## src/rtl/hamming_decode_engine_if.sv

```systemverilog
// Byte-wide data-memory bus used by hamming_decode_engine.
//   mem_addr     engine -> memory  byte address
//   mem_rd_data  memory -> engine  combinational read data for mem_addr
//   mem_wr_en    engine -> memory  write strobe, memory writes on the rising clock edge
//   mem_wr_data  engine -> memory  write data
// master: engine side. slave: memory side.
interface hamming_decode_engine_if;
   logic [7:0] mem_addr;
   logic [7:0] mem_rd_data;
   logic       mem_wr_en;
   logic [7:0] mem_wr_data;

   modport master (
      output mem_addr,
      output mem_wr_en,
      output mem_wr_data,
      input  mem_rd_data
   );

   modport slave (
      input  mem_addr,
      input  mem_wr_en,
      input  mem_wr_data,
      output mem_rd_data
   );
endinterface

```

## src/rtl/hamming_decode_engine.sv

```systemverilog
// SECDED decode engine for 16-bit Hamming codewords held in byte-wide memory.
// On an accepted start pulse it reads NUM_WORDS codewords (little-endian, two bytes each) from
// SRC_BASE, corrects single-bit errors and flags double-bit errors. It writes each result
// {dbl_flag, 4'b0, d[11:1]} to DST_BASE in the same layout, then raises halt.
// Ports:
//   CLK             rising-edge clock
//   reset_n         asynchronous active-low reset
//   start           one-cycle run request, honoured only in IDLE/DONE
//   halt            run complete, held until the next accepted start
//   mem             memory bus (hamming_decode_engine_if.master)
//   err_single_cnt  single-error count of the last run
//   err_double_cnt  double-error count of the last run
// Build option: define HAMMING_STATS_EN to enable the saturating error counters; otherwise
// both count outputs are tied to zero and no counter flops are built.
module hamming_decode_engine #(
   parameter int unsigned SRC_BASE  = 64,
   parameter int unsigned DST_BASE  = 94,
   parameter int unsigned NUM_WORDS = 15
) (
   input  logic                           CLK,
   input  logic                           reset_n,
   input  logic                           start,
   output logic                           halt,
   hamming_decode_engine_if.master        mem,
   output logic [7:0]                     err_single_cnt,
   output logic [7:0]                     err_double_cnt
);

   typedef enum logic [2:0] {
      StIdle,
      StRdLo,
      StRdHi,
      StWrLo,
      StWrHi,
      StDone
   } state_e;

   localparam logic [7:0] SrcBase = SRC_BASE[7:0];
   localparam logic [7:0] DstBase = DST_BASE[7:0];
   localparam logic [5:0] LastIdx = 6'(NUM_WORDS - 1);

   state_e      state_q, state_d;
   logic [5:0]  idx_q;
   logic [7:0]  lo_q, hi_q;
   logic        halt_q;
   logic        accept;

   logic [15:0] cw;
   logic [3:0]  syndrome;
   logic        parity;
   logic        err_double;
   logic [15:0] fixed;
   logic [15:0] result;
   logic [7:0]  word_off;

   assign accept   = start && ((state_q == StIdle) || (state_q == StDone));
   assign word_off = {1'b0, idx_q, 1'b0};

   // ---------------------------------------------------------------------------------------
   // Decoder: works on the captured codeword, stable through both write cycles.
   // ---------------------------------------------------------------------------------------
   assign cw = {hi_q, lo_q};

   always_comb begin
      syndrome = 4'd0;
      for (int k = 1; k < 16; k++) begin
         if (cw[k]) syndrome = syndrome ^ 4'(k);
      end
   end

   assign parity     = ^cw;
   assign err_double = !parity && (syndrome != 4'd0);

   always_comb begin
      fixed = cw;
      // syndrome 0 with odd parity means p16 itself flipped: data is untouched
      if (parity && (syndrome != 4'd0)) fixed[syndrome] = ~cw[syndrome];
   end

   assign result = {err_double, 4'b0000, fixed[15:9], fixed[7:5], fixed[3]};

   // ---------------------------------------------------------------------------------------
   // FSM: state register
   // ---------------------------------------------------------------------------------------
   always_ff @(posedge CLK or negedge reset_n) begin
      if (!reset_n) begin
         state_q <= StIdle;
         idx_q   <= 6'd0;
         lo_q    <= 8'd0;
         hi_q    <= 8'd0;
         halt_q  <= 1'b0;
      end else begin
         state_q <= state_d;
         if (accept) begin
            idx_q <= 6'd0;
         end else if ((state_q == StWrHi) && (idx_q != LastIdx)) begin
            idx_q <= idx_q + 6'd1;
         end
         if (state_q == StRdLo) lo_q <= mem.mem_rd_data;
         if (state_q == StRdHi) hi_q <= mem.mem_rd_data;
         if (accept) begin
            halt_q <= 1'b0;
         end else if (state_q == StDone) begin
            halt_q <= 1'b1;
         end
      end
   end

   // ---------------------------------------------------------------------------------------
   // FSM: next state
   // ---------------------------------------------------------------------------------------
   always_comb begin
      state_d = state_q;
      unique case (state_q)
         StIdle:  if (start) state_d = StRdLo;
         StRdLo:  state_d = StRdHi;
         StRdHi:  state_d = StWrLo;
         StWrLo:  state_d = StWrHi;
         StWrHi:  state_d = (idx_q == LastIdx) ? StDone : StRdLo;
         StDone:  if (start) state_d = StRdLo;
         default: state_d = StIdle;
      endcase
   end

   // ---------------------------------------------------------------------------------------
   // FSM: outputs (address arithmetic wraps at 8 bits)
   // ---------------------------------------------------------------------------------------
   always_comb begin
      mem.mem_addr    = 8'd0;
      mem.mem_wr_en   = 1'b0;
      mem.mem_wr_data = 8'd0;
      unique case (state_q)
         StRdLo: mem.mem_addr = SrcBase + word_off;
         StRdHi: mem.mem_addr = SrcBase + word_off + 8'd1;
         StWrLo: begin
            mem.mem_addr    = DstBase + word_off;
            mem.mem_wr_en   = 1'b1;
            mem.mem_wr_data = result[7:0];
         end
         StWrHi: begin
            mem.mem_addr    = DstBase + word_off + 8'd1;
            mem.mem_wr_en   = 1'b1;
            mem.mem_wr_data = result[15:8];
         end
         default: ;
      endcase
   end

   assign halt = halt_q;

   // ---------------------------------------------------------------------------------------
   // Error statistics
   // ---------------------------------------------------------------------------------------
`ifdef HAMMING_STATS_EN
   logic [7:0] single_cnt_q, double_cnt_q;

   always_ff @(posedge CLK or negedge reset_n) begin
      if (!reset_n) begin
         single_cnt_q <= 8'd0;
         double_cnt_q <= 8'd0;
      end else if (accept) begin
         single_cnt_q <= 8'd0;
         double_cnt_q <= 8'd0;
      end else if (state_q == StWrHi) begin
         if (parity && (single_cnt_q != 8'hFF)) single_cnt_q <= single_cnt_q + 8'd1;
         if (err_double && (double_cnt_q != 8'hFF)) double_cnt_q <= double_cnt_q + 8'd1;
      end
   end

   assign err_single_cnt = single_cnt_q;
   assign err_double_cnt = double_cnt_q;
`else
   assign err_single_cnt = 8'd0;
   assign err_double_cnt = 8'd0;
`endif

endmodule

```

## src/flat_wrapper.sv

```systemverilog
// flat-port wrapper written by rule: the top's interface ports become plain ports
module hamming_decode_engine_flat 
#(
   parameter int unsigned SRC_BASE  = 64,
   parameter int unsigned DST_BASE  = 94,
   parameter int unsigned NUM_WORDS = 15
)
  (CLK, reset_n, start, halt, err_single_cnt, err_double_cnt, mem_mem_addr, mem_mem_wr_en, mem_mem_wr_data, mem_mem_rd_data);
  hamming_decode_engine_if mem_i ();
  input  logic CLK;
  input  logic reset_n;
  input  logic start;
  output logic halt;
  output logic [7:0] err_single_cnt;
  output logic [7:0] err_double_cnt;
  output wire logic [$bits(mem_i.mem_addr)-1:0] mem_mem_addr;
  output wire logic [$bits(mem_i.mem_wr_en)-1:0] mem_mem_wr_en;
  output wire logic [$bits(mem_i.mem_wr_data)-1:0] mem_mem_wr_data;
  input wire logic [$bits(mem_i.mem_rd_data)-1:0] mem_mem_rd_data;
  assign mem_mem_addr = mem_i.mem_addr;
  assign mem_mem_wr_en = mem_i.mem_wr_en;
  assign mem_mem_wr_data = mem_i.mem_wr_data;
  assign mem_i.mem_rd_data = mem_mem_rd_data;
  hamming_decode_engine #(.SRC_BASE(SRC_BASE), .DST_BASE(DST_BASE), .NUM_WORDS(NUM_WORDS)) u_core (.CLK(CLK), .reset_n(reset_n), .start(start), .halt(halt), .mem(mem_i), .err_single_cnt(err_single_cnt), .err_double_cnt(err_double_cnt));
endmodule
```

## config.mk

```make
export PLATFORM = asap7
export DESIGN_NAME = hamming_decode_engine_flat
export DESIGN_NICKNAME = d
export VERILOG_FILES = /design/src/rtl/hamming_decode_engine_if.sv /design/src/rtl/hamming_decode_engine.sv /design/src/flat_wrapper.sv
export SDC_FILE = /design/constraint.sdc
export NUM_CORES = 1
export LEC_CHECK = 0
export BUFFER_PORTS_ARGS = -buffer_cell BUFx4_ASAP7_75t_R
export CAP_MARGIN = 10
export CORE_MARGIN = 1.5
export CORE_UTILIZATION = 52
export CORNER = BC
export DETAILED_ROUTE_END_ITERATION = 16
export HOLD_SLACK_MARGIN = 8.0
export PLACE_DENSITY = 0.76
export SLEW_MARGIN = 40
export SYNTH_ARGS = -nofsm -noshare
export SYNTH_HDL_FRONTEND = slang
export SYNTH_SLANG_ARGS = --single-unit
```

## constraint.sdc

```tcl
# times in ps, capacitances in fF
create_clock -name CLK -period 385 [get_ports CLK]
set_input_delay 19.25 -clock CLK [delete_from_list [all_inputs] [get_ports CLK]]
set_output_delay 19.25 -clock CLK [all_outputs]
set_load 0.5 [all_outputs]
```

==> Word-level counts from Yosys, hierarchy flattened <==
Index checks and enable logic that the tools add are counted.
{ "op_classes": {"add_sub_neg": 5, "n_lt_le_gt_ge": 2, "n_eq_ne": 8, "muxes": 31, "n_bitwise": 15, "n_reduce_logical": 14} }
{ "ops": {"columns": ["cell", "count"], "rows": [
  ["4-bit 2-to-1 mux", 8],
  ["8-bit case mux with 4 select lines", 1],
  ["3-bit 2-to-1 mux", 6],
  ["7-bit by 7-bit adder with 8-bit output (first input constant)", 2],
  ["8-bit by 1-bit adder with 8-bit output (second input constant)", 2],
  ["16-bit bitwise mux", 1],
  ["16-bit 2-to-1 mux", 1],
  ["8-bit case mux with 2 select lines", 1],
  ["16-bit parity", 1],
  ["3-bit case mux with 5 select lines", 1],
  ["6-bit 2-to-1 mux", 2],
  ["2-bit NOT", 6],
  ["3-bit NOT", 4],
  ["6-bit by 1-bit adder with 6-bit output (second input constant)", 1],
  ["3-bit by 2-bit equality test with 1-bit output (second input constant)", 2],
  ["3-bit equality test (second input constant)", 2],
  ["6-bit by 4-bit equality test with 1-bit output (second input constant)", 1],
  ["1-bit 2-to-1 mux", 6],
  ["6-bit by 4-bit inequality test with 1-bit output (second input constant)", 1],
  ["1-bit logical AND", 5],
  ["4-bit by 5-bit < comparator with 1-bit output (second input constant)", 1],
  ["1-bit binary-select mux with 4-bit select", 1],
  ["1-bit demux with 4-bit select", 1],
  ["4-bit by 1-bit greater-or-equal comparator with 1-bit output (second input constant)", 1],
  ["other kinds (12)", 17]
]} }
{ "totals": {"regBits": 26, "input_bits": 11, "out_inout_bits": 34, "elab_cells": 80} }

==> Logic depth before layout (Yosys ltp) <==
Gate-level depths: netlist of run 1.
{ "logic_depth": {"word_depth": 33, "ltp_mapped": 11, "mapped_depth_nobuf": 9} }

==> Worst setup path before layout of run 1 <==
No wires, ideal clock.
{ "synth_timing": {"kind": "reg2out", "startpoint": "reg u_core.hi_q[7]", "endpoint": "out mem_mem_wr_data[0]", "arrival_time_ps": 287.0, "slack_ps": 78.8, "path_stages_with_launch": 11, "n_path_buf": 1, "cell_sequence": "DFFASRHQNx1 -> XOR2x2 -> XNOR2x1 -> XNOR2x1 -> AND2x2 -> AO21x1 -> OA211x2 -> OR4x1 -> BUFx3 -> OR3x1 -> AO33x2"} }
{ "synth_via": {"elab_chain_cells": 8, "elab_cells_between_ends": 15, "classes_between": "order compare: 2; mux: 8; bitwise: 1; reduce/logical: 4"} }
{ "synth_lines": {"columns": ["item", "line_no", "source"], "rows": [
  ["start: declaration", "hamming_decode_engine.sv:44", "logic [7:0] lo_q, hi_q;"],
  ["start signal: assignment", "hamming_decode_engine.sv:100", "if (state_q == StRdHi) hi_q <= mem.mem_rd_data;"],
  ["4-bit 2-to-1 mux", "hamming_decode_engine.sv:67", "if (cw[k]) syndrome = syndrome ^ 4'(k);"],
  ["4-bit by 5-bit < comparator with 1-bit output (not written as such) or 4-bit by 1-bit greater-or-equal comparator with 1-bit output (tied branches)", "hamming_decode_engine.sv:77", "if (parity && (syndrome != 4'd0)) fixed[syndrome] = ~cw[syndrome];"],
  ["1-bit logical AND (not written as such)", "hamming_decode_engine.sv:77", null],
  ["1-bit 2-to-1 mux (not written as such)", "hamming_decode_engine.sv:77", null],
  ["1-bit demux with 4-bit select", "hamming_decode_engine.sv:77", null],
  ["16-bit bitwise mux", "hamming_decode_engine.sv:77", null],
  ["16-bit 2-to-1 mux (*)", "hamming_decode_engine.sv:77", null],
  ["8-bit case mux with 2 select lines (*)", "hamming_decode_engine.sv:132", "unique case (state_q)"],
  ["end: declaration", "flat_wrapper.sv:18", "output wire logic [$bits(mem_i.mem_wr_data)-1:0] mem_mem_wr_data;"]
]} }
Every way passes the cells marked *; elsewhere a longest branch is shown, timed or not. The select of a mux whose other input is x is not followed.

==> Worst setup path after layout of run 1 <==
{ "layout_timing": {"startpoint": "reg u_core.hi_q[3]", "endpoint": "out mem_mem_wr_data[0]"} }
{ "layout_via": {"elab_chain_cells": 16, "elab_cells_between_ends": 23, "classes_between": "order compare: 2; mux: 12; bitwise: 5; reduce/logical: 4"} }
{ "layout_lines": {"columns": ["item", "line_no"], "rows": [
  ["4-bit 2-to-1 mux", "hamming_decode_engine.sv:67"],
  ["2-bit NOT (no source line)", null],
  ["4-bit 2-to-1 mux", "hamming_decode_engine.sv:67"],
  ["3-bit NOT (no source line)", null],
  ["4-bit 2-to-1 mux", "hamming_decode_engine.sv:67"],
  ["3-bit NOT (no source line)", null],
  ["4-bit 2-to-1 mux", "hamming_decode_engine.sv:67"],
  ["4-bit NOT (no source line)", null],
  ["4-bit 2-to-1 mux", "hamming_decode_engine.sv:67"],
  ["4-bit by 5-bit < comparator with 1-bit output (not written as such) or 4-bit by 1-bit greater-or-equal comparator with 1-bit output (tied branches)", "hamming_decode_engine.sv:77"],
  ["1-bit logical AND (not written as such)", "hamming_decode_engine.sv:77"],
  ["1-bit 2-to-1 mux (not written as such)", "hamming_decode_engine.sv:77"],
  ["1-bit demux with 4-bit select", "hamming_decode_engine.sv:77"],
  ["16-bit bitwise mux", "hamming_decode_engine.sv:77"],
  ["16-bit 2-to-1 mux (*)", "hamming_decode_engine.sv:77"],
  ["8-bit case mux with 2 select lines (*)", "hamming_decode_engine.sv:132"]
]} }
Marks and branches as above.

==> results of run 1 <==
==> how the worst max path moves through the flow <==
stage                                     from                 end  slack [ps]  depth (start not counted)
floorplan           u_core.hi_q[7]$_DFFE_PN0P_  mem_mem_wr_data[0]          79                         10
global placement    u_core.lo_q[3]$_DFFE_PN0P_  mem_mem_wr_data[0]          46                         10
detailed placement  u_core.hi_q[7]$_DFFE_PN0P_  mem_mem_wr_data[0]          43                         10
CTS                 u_core.hi_q[3]$_DFFE_PN0P_  mem_mem_wr_data[0]           3                         10
global route        u_core.hi_q[3]$_DFFE_PN0P_  mem_mem_wr_data[0]          -2                         10
finish              u_core.hi_q[3]$_DFFE_PN0P_  mem_mem_wr_data[0]           8                         10
==> worst max-delay path, stage by stage (launching register included) <==
cell         delay [ps]
DFFASRHQNx1          60
XOR2x2               36
XNOR2x2              24
XNOR2x2              35
OR2x2                22
OAI21x1               6
AOI211x1             17
OR4x2                45
OR3x1                25
AO33x2               30
BUFx4                18
==> per-layer routing <==
layer / wire length (µm) / GRT usage, % / vias up
M4: 80 / 2.10 / 23
M6: 0 / 0 / 0
M5: 21 / 1.63 / 0
M2: 281 / 17.3 / 1417
M1: - / - / 1019
M3: 323 / 12.3 / 188
M7: 0 / 0 / -
==> cells in the mapped netlist, drive strengths merged, types with 8 or more instances <==
cell / instances
OA211: 10
OR2: 12
DFFASRHQN: 26
OR3: 18
OAI21: 10
AND3: 13
XOR2: 11
NAND2: 15
BUF: 32
AO21: 26
NOR2: 23
INV: 13
XNOR2: 25
AOI21: 8
==> flip-flops by register name (all words and copies together), names as in the netlist <==
signal,cells
u_core.idx_q,6
u_core.lo_q,8
u_core.halt,1
u_core.hi_q,8
u_core.state_q,3
==> metrics by stage <==
| stage | instance area [µm²] | utilization (%) | TNS [ps] | instances | setup slack (ps) |
|---|---|---|---|---|---|
| after floorplan | 36.6 | - | 0 | 312 | 78.8 |
| after global placement | 38.9 | 61.0 | 0 | 368 | 45.8 |
| after detailed placement | 38.9 | 61.0 | 0 | 368 | 43.5 |
| after CTS | 41.2 | 64.6 | 0 | 398 | 3.14 |
| after global routing | 42.2 | 66.0 | -2.35 | 409 | -1.95 |
| final | 42.2 | 66.0 | 0 | 409 | 7.56 |
==> layout by cell type (no fill, tap or decap) <==
cell type and instances:
AO33x2 2, BUFx3 18, AND5x1 1, TIELOx1 16
INVx3 1, XNOR2x1 5, AO21x1 26, AOI21x1 8
INVx1 13, BUFx2 24, OAI22x1 4, XNOR2x2 20
NOR2x1 23, OR4x2 1, BUFx4 28, AND2x2 5
AOI211x1 3, AND3x1 13, AO22x1 4, OR2x2 12
TIEHIx1 26, OA21x2 5, DFFASRHQNx1 26, XOR2x2 11
OR3x1 18, AO32x1 2, OA211x2 10, NAND2x1 15
MAJx2 1, OAI21x1 10
==> logic make-up after synthesis <==
group | after synthesis
xor+xnor | 36
simple gates | 88
buf+inv | 45
other cells | 2
flops | 26
fa+ha+maj | 1
compound gates | 74
==> final cells by class <==
type / instances / area, µm² / area share, %
Clock buffer: 3 / 0.219 / 0.519
Clock inverter: 1 / 0.0729 / 0.173
Inverter: 13 / 0.569 / 1.35
Multi-Input combinational cell: 199 / 21.9 / 52.1
Sequential cell: 26 / 9.86 / 23.4
Tap cell: 58 / 1.69 / 4.01
Tie cell: 42 / 1.84 / 4.36
Timing Repair Buffer: 67 / 5.96 / 14.1
==> repair_timing <==
| action | CTS | global route |
|---|---|---|
| setup buffers | 9 | 7 |
| hold endpoints to repair | 43 | 6 |
| hold buffers | 17 | 4 |
| resized for setup | 0 | 1 |
| endpoints found under the setup margin | 2 | 2 |
| pin swaps | 0 | 1 |
==> summary.md, run 1 <==
| Metric | Value |
|---|---|
| Core outline area | `63.8 µm²` |
| Via density | `between 6 and 7` |
| Synth async-reset ratio | `100%` |
| Initial core utilization | `between 50% and 60%` |
| Final Setup Violations | `0` |
| Worst r2r src | `u_core.state_q[0]$_DFFE_PN0P_` |
| Final hold vios | `0` |
| Full die area | `approximately 130 µm²` |
| Die Wd | `roughly 11 µm` |
| DR WL/cell | `approximately 1.7 µm` |
| Worst EP arrival | `~360 ps` |
| Warnings, synthesis | `1` |
| Post-Syn Instances | `272` |
| R2r worst-path depth | `6` |
| Synth area leader | `DFFASRHQNx1` |
| Area growth syn-to-layout | `20.9%` |
| Xor/xnor cell area share of the yosys netlist | `roughly 17%` |
| Mapped cell area | `around 35 µm²` |
| Global placement routability congestion | `between 0.5 and 0.6` |
| Max Transition Viols Final | `0` |
| Clk_skew | `4.56 ps` |
| Nets | `between 300 and 400` |
| Largest cells by area after synthesis | `DFFASRHQNx1 (28%), XNOR2x2 (9.2%), AO21x1 (6.5%), BUFx2 (6.1%), NOR2x1 (5.8%)` |
| CP required | `366 ps` |
| FF-to-FF setup slack | `around 130 ps` |
| Worst r2r dst | `u_core.idx_q[3]$_DFFE_PN0P_` |
| CP Class | `reg2out` |
| Status | `completed` |
| Share of the synthesized area in the top cell type | `28.3%` |
| Vias | `between 2000 and 3000` |
| Num rows | `29` |
| Crit path max fanout | `11` |
| Num CTS Buffers | `3` |
| Total GRT Usage | `approximately 7%` |
| Largest net degree at the start of global routing | `27` |
| Worst hold path class | `in2async` |
| Clock root cell | `BUFx2` |
| Final ANT Viol Nets | `0` |
| Residual DRC count | `0` |
| Setup crit end kind | `primary output` |
| Sequential-to-total area share from yosys stat | `between 20 and 30%` |
| First-pass DRT Iterations | `4` |
| Final wirelength | `706 µm` |
| Worst skew pair latency | `~39 ps` |
| Global route total overflow | `0` |
| Synth Flop Type | `DFFASRHQNx1` |
| I/O pin total | `between 40 and 50` |
| CTS clk-pin slew, worst paths | `about 36 ps` |
| Post-synthesis register bit count | `26` |
| Ant diodes | `0` |
| Worst Tran Pin Value | `around 84 ps` |
| Max_cap viols | `0` |
| CTS sink cnt | `26` |
| Final Cycle Share | `98.0%` |
| Synthesized-area fraction occupied by adder cells | `less than 1%` |
| Share of cells above drive strength 1 | `between 30% and 40%` |
| Number of global-route vias before repair | `about 2400` |
| H-tree depth | `1` |
| Chip height | `11.2 µm` |
| Simple-gate area share of the yosys netlist | `between 20 and 25%` |
| Compound-Gate Fraction of Synth Area | `23.5%` |
| Fillers | `around 360` |
| Largest family of logic cells by synthesized area | `compound AO/OA/AOI/OAI gates` |
| Post-DP HPWL | `between 500 and 600 µm` |
| Min cycle time layout | `between 300 and 400 ps` |
| Synth unique cells | `29` |
| First-pass GRT wire length | `about 1100 µm` |
| Longest Clk Path Bufs | `2` |
| Achievable clock frequency | `roughly 2600 MHz` |
| Syn_area_per_cell | `~0.13 µm²` |
| Hold WS | `~13 ps` |
| Crit path launch type | `register` |
| DR iter-0 viols | `110` |
| Port-buffer cells | `28` |
| Relative slew slack | `73.7%` |
| CTS tree | `built` |
Power of run 1 is left out: the tool's default activity adds up to more than one toggle a clock period on the data nets, which glitch-free logic cannot reach.
==> run 2: changes to the inputs <==
- MAX_ROUTING_LAYER: default -> M5
==> run 2 against run 1 <==
Against the previous run: critical path depth is the same; utilization shrank 0.14 points; first-iteration DRC count fell by 30%; flip-flop and latch count stayed put; clock skew shrank 0.14 ps; sequential share of layout area barely moved; global-route usage increased by 2.2 points.
==> summary.md, run 2 (synthesized netlist as in run 1, its figures left out) <==
| Metric | Value |
|---|---|
| Status | `completed` |
| Total Neg Setup Slack | `0 ps (unchanged)` |
| CP required | `366 ps (about the same)` |
| Worst r2r src | `u_core.state_q[0]$_DFFE_PN0P_` |
| Total GRT Usage | `9.03% (+2.2 points)` |
| Worst Tran Pin Value | `88.6 ps (+4.28 ps)` |
| Fillers | `347 (-3.3%)` |
| Crit path launch type | `register` |
| CTS clk-pin slew, worst paths | `36 ps (about the same)` |
| Min cycle time layout | `375 ps (-2.12 ps)` |
| Worst EP arrival | `356 ps (-2 ps)` |
| Top flop regs | `u_core.hi_q (8), u_core.lo_q (8), u_core.idx_q (6)` |
| Post-DP HPWL | `524 µm (+1.7%)` |
| Vias | `2668 (+0.79%)` |
| Worst Setup SP | `u_core.hi_q[5]$_DFFE_PN0P_` |
| First-pass GRT wire length | `1150 µm (+0.79%)` |
| H-tree depth | `1 (unchanged)` |
| Num rows | `29 (unchanged)` |
| First-pass DRT Iterations | `4 (unchanged)` |
| Full die area | `125 µm² (unchanged)` |
| FF-to-FF setup slack | `136 ps (+4 ps)` |
| Ant diodes | `0 (unchanged)` |
| Final Cycle Share | `97.5% (-0.55 points)` |
| CTS tree | `built` |
| Max Transition Viols Final | `0 (unchanged)` |
| Residual DRC count | `0 (unchanged)` |
| Global route total overflow | `0 (unchanged)` |
| Num CTS Buffers | `3 (unchanged)` |
| Via density | `6.56 (+1.3%)` |
| Clock root cell | `BUFx2` |
| Worst r2r dst | `u_core.idx_q[3]$_DFFE_PN0P_` |
| Worst hold path class | `in2async` |
| Area growth syn-to-layout | `20.6%` |
| Clk_skew | `4.43 ps (-0.135 ps)` |
| Leading cell type in the layout, fill and taps excluded | `BUFx4` |
| Final wirelength | `701 µm (-0.71%)` |
| CP Class | `reg2out` |
| Port-buffer cells | `28 (unchanged)` |
| DR WL/cell | `1.72 µm (-0.22%)` |
| CTS sink cnt | `26 (unchanged)` |
| Final hold vios | `0 (unchanged)` |
| Final ANT Viol Nets | `0 (unchanged)` |
| R2r worst-path depth | `6 (unchanged)` |
| Hold WS | `12.0 ps (-1.34 ps)` |
| DR iter-0 viols | `77 (-30%)` |
| Die Wd | `11.2 µm (unchanged)` |
| Number of global-route vias before repair | `2496 (+5.5%)` |
| I/O pin total | `45 (unchanged)` |
| Max_cap viols | `0 (unchanged)` |
| RSZ-0062 raised after global routing | `no` |
| Setup crit end kind | `primary output` |
| Achievable clock frequency | `2660 MHz (+0.57%)` |
| Nets | `361 (-0.55%)` |
| Crit path max fanout | `11 (unchanged)` |
| Chip height | `11.2 µm (unchanged)` |
| Most frequent cells in the layout | `BUFx4 (28), AO21x1 (26), DFFASRHQNx1 (26), TIEHIx1 (26), NOR2x1 (23)` |
| Global placement routability congestion | `0.647 (+14%)` |
| Relative slew slack | `72.3% (-1.3 points)` |
| Core outline area | `63.8 µm² (unchanged)` |
| Longest Clk Path Bufs | `2 (unchanged)` |
| Initial core utilization | `54.6% (unchanged)` |
| Largest net degree at the start of global routing | `27 (unchanged)` |
| Worst skew pair latency | `39 ps (about the same)` |
| Final Setup Violations | `0 (unchanged)` |
| Share of cells above drive strength 1 | `39.0% (-0.35 points)` |
run 2: cell count changes in the layout (fill, tap and decap cells not counted):
cell    previous run  this run
BUFx2             24        22
BUFx3             18        17
BUFx6f             0         1
run 2: metal layers:
metal / vias to the layer above / wire length (µm) / GRT usage [%]
M2: 1446 / 274 / 16.8
M6: 0 / 0 / -
M4: 23 / 76 / 1.58
M5: 0 / 22 / 1.63
M7: - / 0 / -
M1: 1012 / - / -
M3: 187 / 327 / 13.6
run 2: metrics by stage:
step	setup WS [ps]	instance area [µm²]	util [%]	cells
4_1_cts	2.22	41.6	65.1	402
5_1_grt	1.15	42.1	65.9	407
6_report	9.68	42.1	65.9	407
2_1_floorplan	78.8	36.6	-	312
3_5_place_dp	43.0	38.9	61.0	368
3_3_place_gp	45.4	38.9	61.0	368
run 2: worst max-delay path by stage:
stage,end,slack (ps),depth (start not counted)
after floorplan,mem_mem_wr_data[0],79,10
after global placement,mem_mem_wr_data[0],45,10
after detailed placement,mem_mem_wr_data[0],43,10
after CTS,mem_mem_wr_data[0],2,10
after global routing,mem_mem_wr_data[0],1,10
final,mem_mem_wr_data[0],10,10
run 2: cell type report:
cell class                      instances  area, µm²  area share [%]
Multi-Input combinational cell        199       21.9            52.2
Timing Repair Buffer                   65       5.88            14.0
Tie cell                               42       1.84            4.37
Sequential cell                        26       9.86            23.4
Clock buffer                            3      0.219           0.520
Inverter                               13      0.569            1.35
Clock inverter                          1     0.0729           0.173
Tap cell                               58       1.69            4.02
run 2: worst max-delay path: stages (launching register included):
cell and delay [ps]:
DFFASRHQNx1 64, XOR2x2 35, XNOR2x1 20, XNOR2x2 38
OR2x2 22, OAI21x1 6, AOI211x1 16, OR4x2 42
OR3x1 24, AO33x2 30, BUFx4 18
run 2: repair_timing:
action,in CTS,in global routing
hold buffers,19,0
setup buffers,11,5
gates resized for setup,0,1
pin swaps,0,1
endpoints found under the hold margin,43,0
setup endpoints to repair,2,2
Power of run 2 is left out for the same reason.
==> run 3: changes to the inputs <==
- CORE_UTILIZATION: 52 -> 58
- PLACE_DENSITY: 0.76 -> 0.83
- RECOVER_POWER: default -> 25
==> run 3 against run 2 <==
Against the previous run: setup slack better by 2.8 ps; sequential share of layout area is 0.32 points higher; first-iteration DRC count stayed put; non-clock buffer count is 5 lower; die area is 7.6% lower; via count is 2.3% lower; utilization is 5.2 points higher; final cell count is 2.0% lower; critical path type unchanged.
==> summary.md, run 3 (synthesized netlist as in run 1, its figures left out) <==
| Metric | Value |
|---|---|
| Top flop regs | `u_core.hi_q (8), u_core.lo_q (8), u_core.idx_q (6)` |
| Number of global-route vias before repair | `2251 (-9.8%)` |
| Vias | `2607 (-2.3%)` |
| Num rows | `28 (-3.4%)` |
| Most frequent cells in the layout | `BUFx4 (28), AO21x1 (26), DFFASRHQNx1 (26), TIEHIx1 (26), NOR2x1 (23)` |
| CTS tree | `built` |
| Crit path launch type | `register` |
| Achievable clock frequency | `2680 MHz (+0.74%)` |
| M2 WL | `268 µm (-2.2%)` |
| Clk_skew | `3.38 ps (-1.05 ps)` |
| M3 Wirelength | `304 µm (-7.0%)` |
| Status | `completed` |
| H-tree depth | `1 (unchanged)` |
| CTS clk-pin slew, worst paths | `31 ps (-4 ps)` |
| Post-DP HPWL | `502 µm (-4.3%)` |
| Via density | `6.53 (-0.33%)` |
| Chip height | `10.8 µm (-3.9%)` |
| Nets | `356 (-1.4%)` |
| First-pass DRT Iterations | `4 (unchanged)` |
| Final wirelength | `667 µm (-4.9%)` |
| Setup crit end kind | `primary output` |
| Final instance area | `41.5 µm² (-1.4%)` |
| Global placement routability congestion | `0.645 (-0.29%)` |
| Crit path max fanout | `11 (unchanged)` |
| Clock root cell | `BUFx2` |
| Final Setup Violations | `0 (unchanged)` |
| First-pass GRT wire length | `1060 µm (-7.8%)` |
| Worst EP arrival | `353 ps (-3 ps)` |
| I/O pin total | `45 (unchanged)` |
| Final ANT Viol Nets | `0 (unchanged)` |
| Initial core utilization | `59.7% (+5.1 points)` |
| DR iter-0 viols | `77 (unchanged)` |
| M4 wire len | `77 µm (+1.3%)` |
| Worst setup margin | `12.4 ps (+2.77 ps)` |
| Largest net degree at the start of global routing | `27 (unchanged)` |
| Worst Tran Pin Value | `89.9 ps (+1.31 ps)` |
| Share of cells above drive strength 1 | `37.9% (-1.1 points)` |
| Worst hold path class | `in2reg` |
| Relative slew slack | `71.9% (-0.41 points)` |
| Final hold vios | `0 (unchanged)` |
| DR WL/cell | `1.67 µm (-2.9%)` |
| CP required | `366 ps (about the same)` |
| Sequential cell area | `9.86 µm² (unchanged)` |
| Die Wd | `10.8 µm (-3.9%)` |
| M3 Use GR | `12.3% (-1.3 points)` |
| Worst skew pair latency | `37 ps (-2 ps)` |
| Post-DP Area | `38.9 µm² (-0.15%)` |
| Full die area | `116 µm² (-7.6%)` |
| Leading cell type in the layout, fill and taps excluded | `BUFx4` |
| Residual DRC count | `0 (unchanged)` |
| Min cycle time layout | `373 ps (-2.77 ps)` |
| CTS sink cnt | `26 (unchanged)` |
| Area growth syn-to-layout | `19.0%` |
| Port-buffer cells | `28 (unchanged)` |
| Fillers | `303 (-13%)` |
| RSZ-0062 raised after global routing | `no` |
| Ant diodes | `0 (unchanged)` |
| Global-route M2 utilization | `18.5% (+1.7 points)` |
| Global route total overflow | `0 (unchanged)` |
| FF-to-FF setup slack | `136 ps (about the same)` |
| Max Transition Viols Final | `0 (unchanged)` |
| Most Crowded Layer GR | `M2` |
| Pre-CTS WS | `44.1 ps (+1.07 ps)` |
| Core outline area | `58.4 µm² (-8.6%)` |
| Longest Clk Path Bufs | `2 (unchanged)` |
| M4 usage | `2.28% (+0.70 points)` |
| Num CTS Buffers | `3 (unchanged)` |
| CP Class | `reg2out` |
| Max_cap viols | `0 (unchanged)` |
| Total GRT Usage | `9.15% (+0.12 points)` |
| Area of the multi-input gates | `21.9 µm² (unchanged)` |
| Final Cycle Share | `96.8% (-0.72 points)` |
| Total Neg Setup Slack | `0 ps (unchanged)` |
[run 3: final cells by class]
cell class	count	area share (%)
timing repair buffer	60	13.1
inverter	13	1.37
tie	42	4.43
sequential	26	23.8
clock buffer	3	0.527
multi-input combinational	199	52.9
tap	56	3.94
[run 3: stage by stage]
step	std cells	utilization (%)	hold slack (ps)
finish	399	71.1	9.53
global route	399	71.1	8.09
CTS	382	68.6	9.24
detailed placement	366	66.6	27.7
global placement	366	66.6	27.6
floorplan	312	-	2.35
[run 3: routing by layer]
layer	up-vias	part of all wire [%]
M1	1002	-
M2	1402	40
M3	182	46
M4	21	12
M5	0	2.4
M6	0	0
M7	-	0
[run 3: what timing repair did]
item,CTS,global route
hold buffers,11,4
resized for setup,0,1
endpoints found under the hold margin,43,6
setup endpoints to repair,2,2
setup buffers,2,13
[run 3: path summary, 6_finish.rpt]
path                                               startpoint                             to  cells after the start
worst min register to register        u_core.halt$_DFFE_PN0P_        u_core.halt$_DFFE_PN0P_                      1
worst max register to register  u_core.state_q[0]$_DFFE_PN0P_    u_core.idx_q[3]$_DFFE_PN0P_                      6
min in group asynchronous                             reset_n  u_core.state_q[0]$_DFFE_PN0P_                      3
max in group asynchronous                             reset_n     u_core.hi_q[0]$_DFFE_PN0P_                      3
worst min-delay path                       mem_mem_rd_data[7]     u_core.lo_q[7]$_DFFE_PN0P_                      3
worst max-delay path               u_core.lo_q[7]$_DFFE_PN0P_             mem_mem_wr_data[0]                     10
[run 3: critical path, stage by stage, from the launching register on]
cell	delay [ps]
DFFASRHQNx1	59
XNOR2x1	25
XOR2x2	28
XNOR2x1	29
AND2x2	23
AO21x1	15
OA211x2	22
OR4x2	42
OR3x1	24
AO33x2	30
BUFx4	18
Power of run 3 is left out for the same reason.
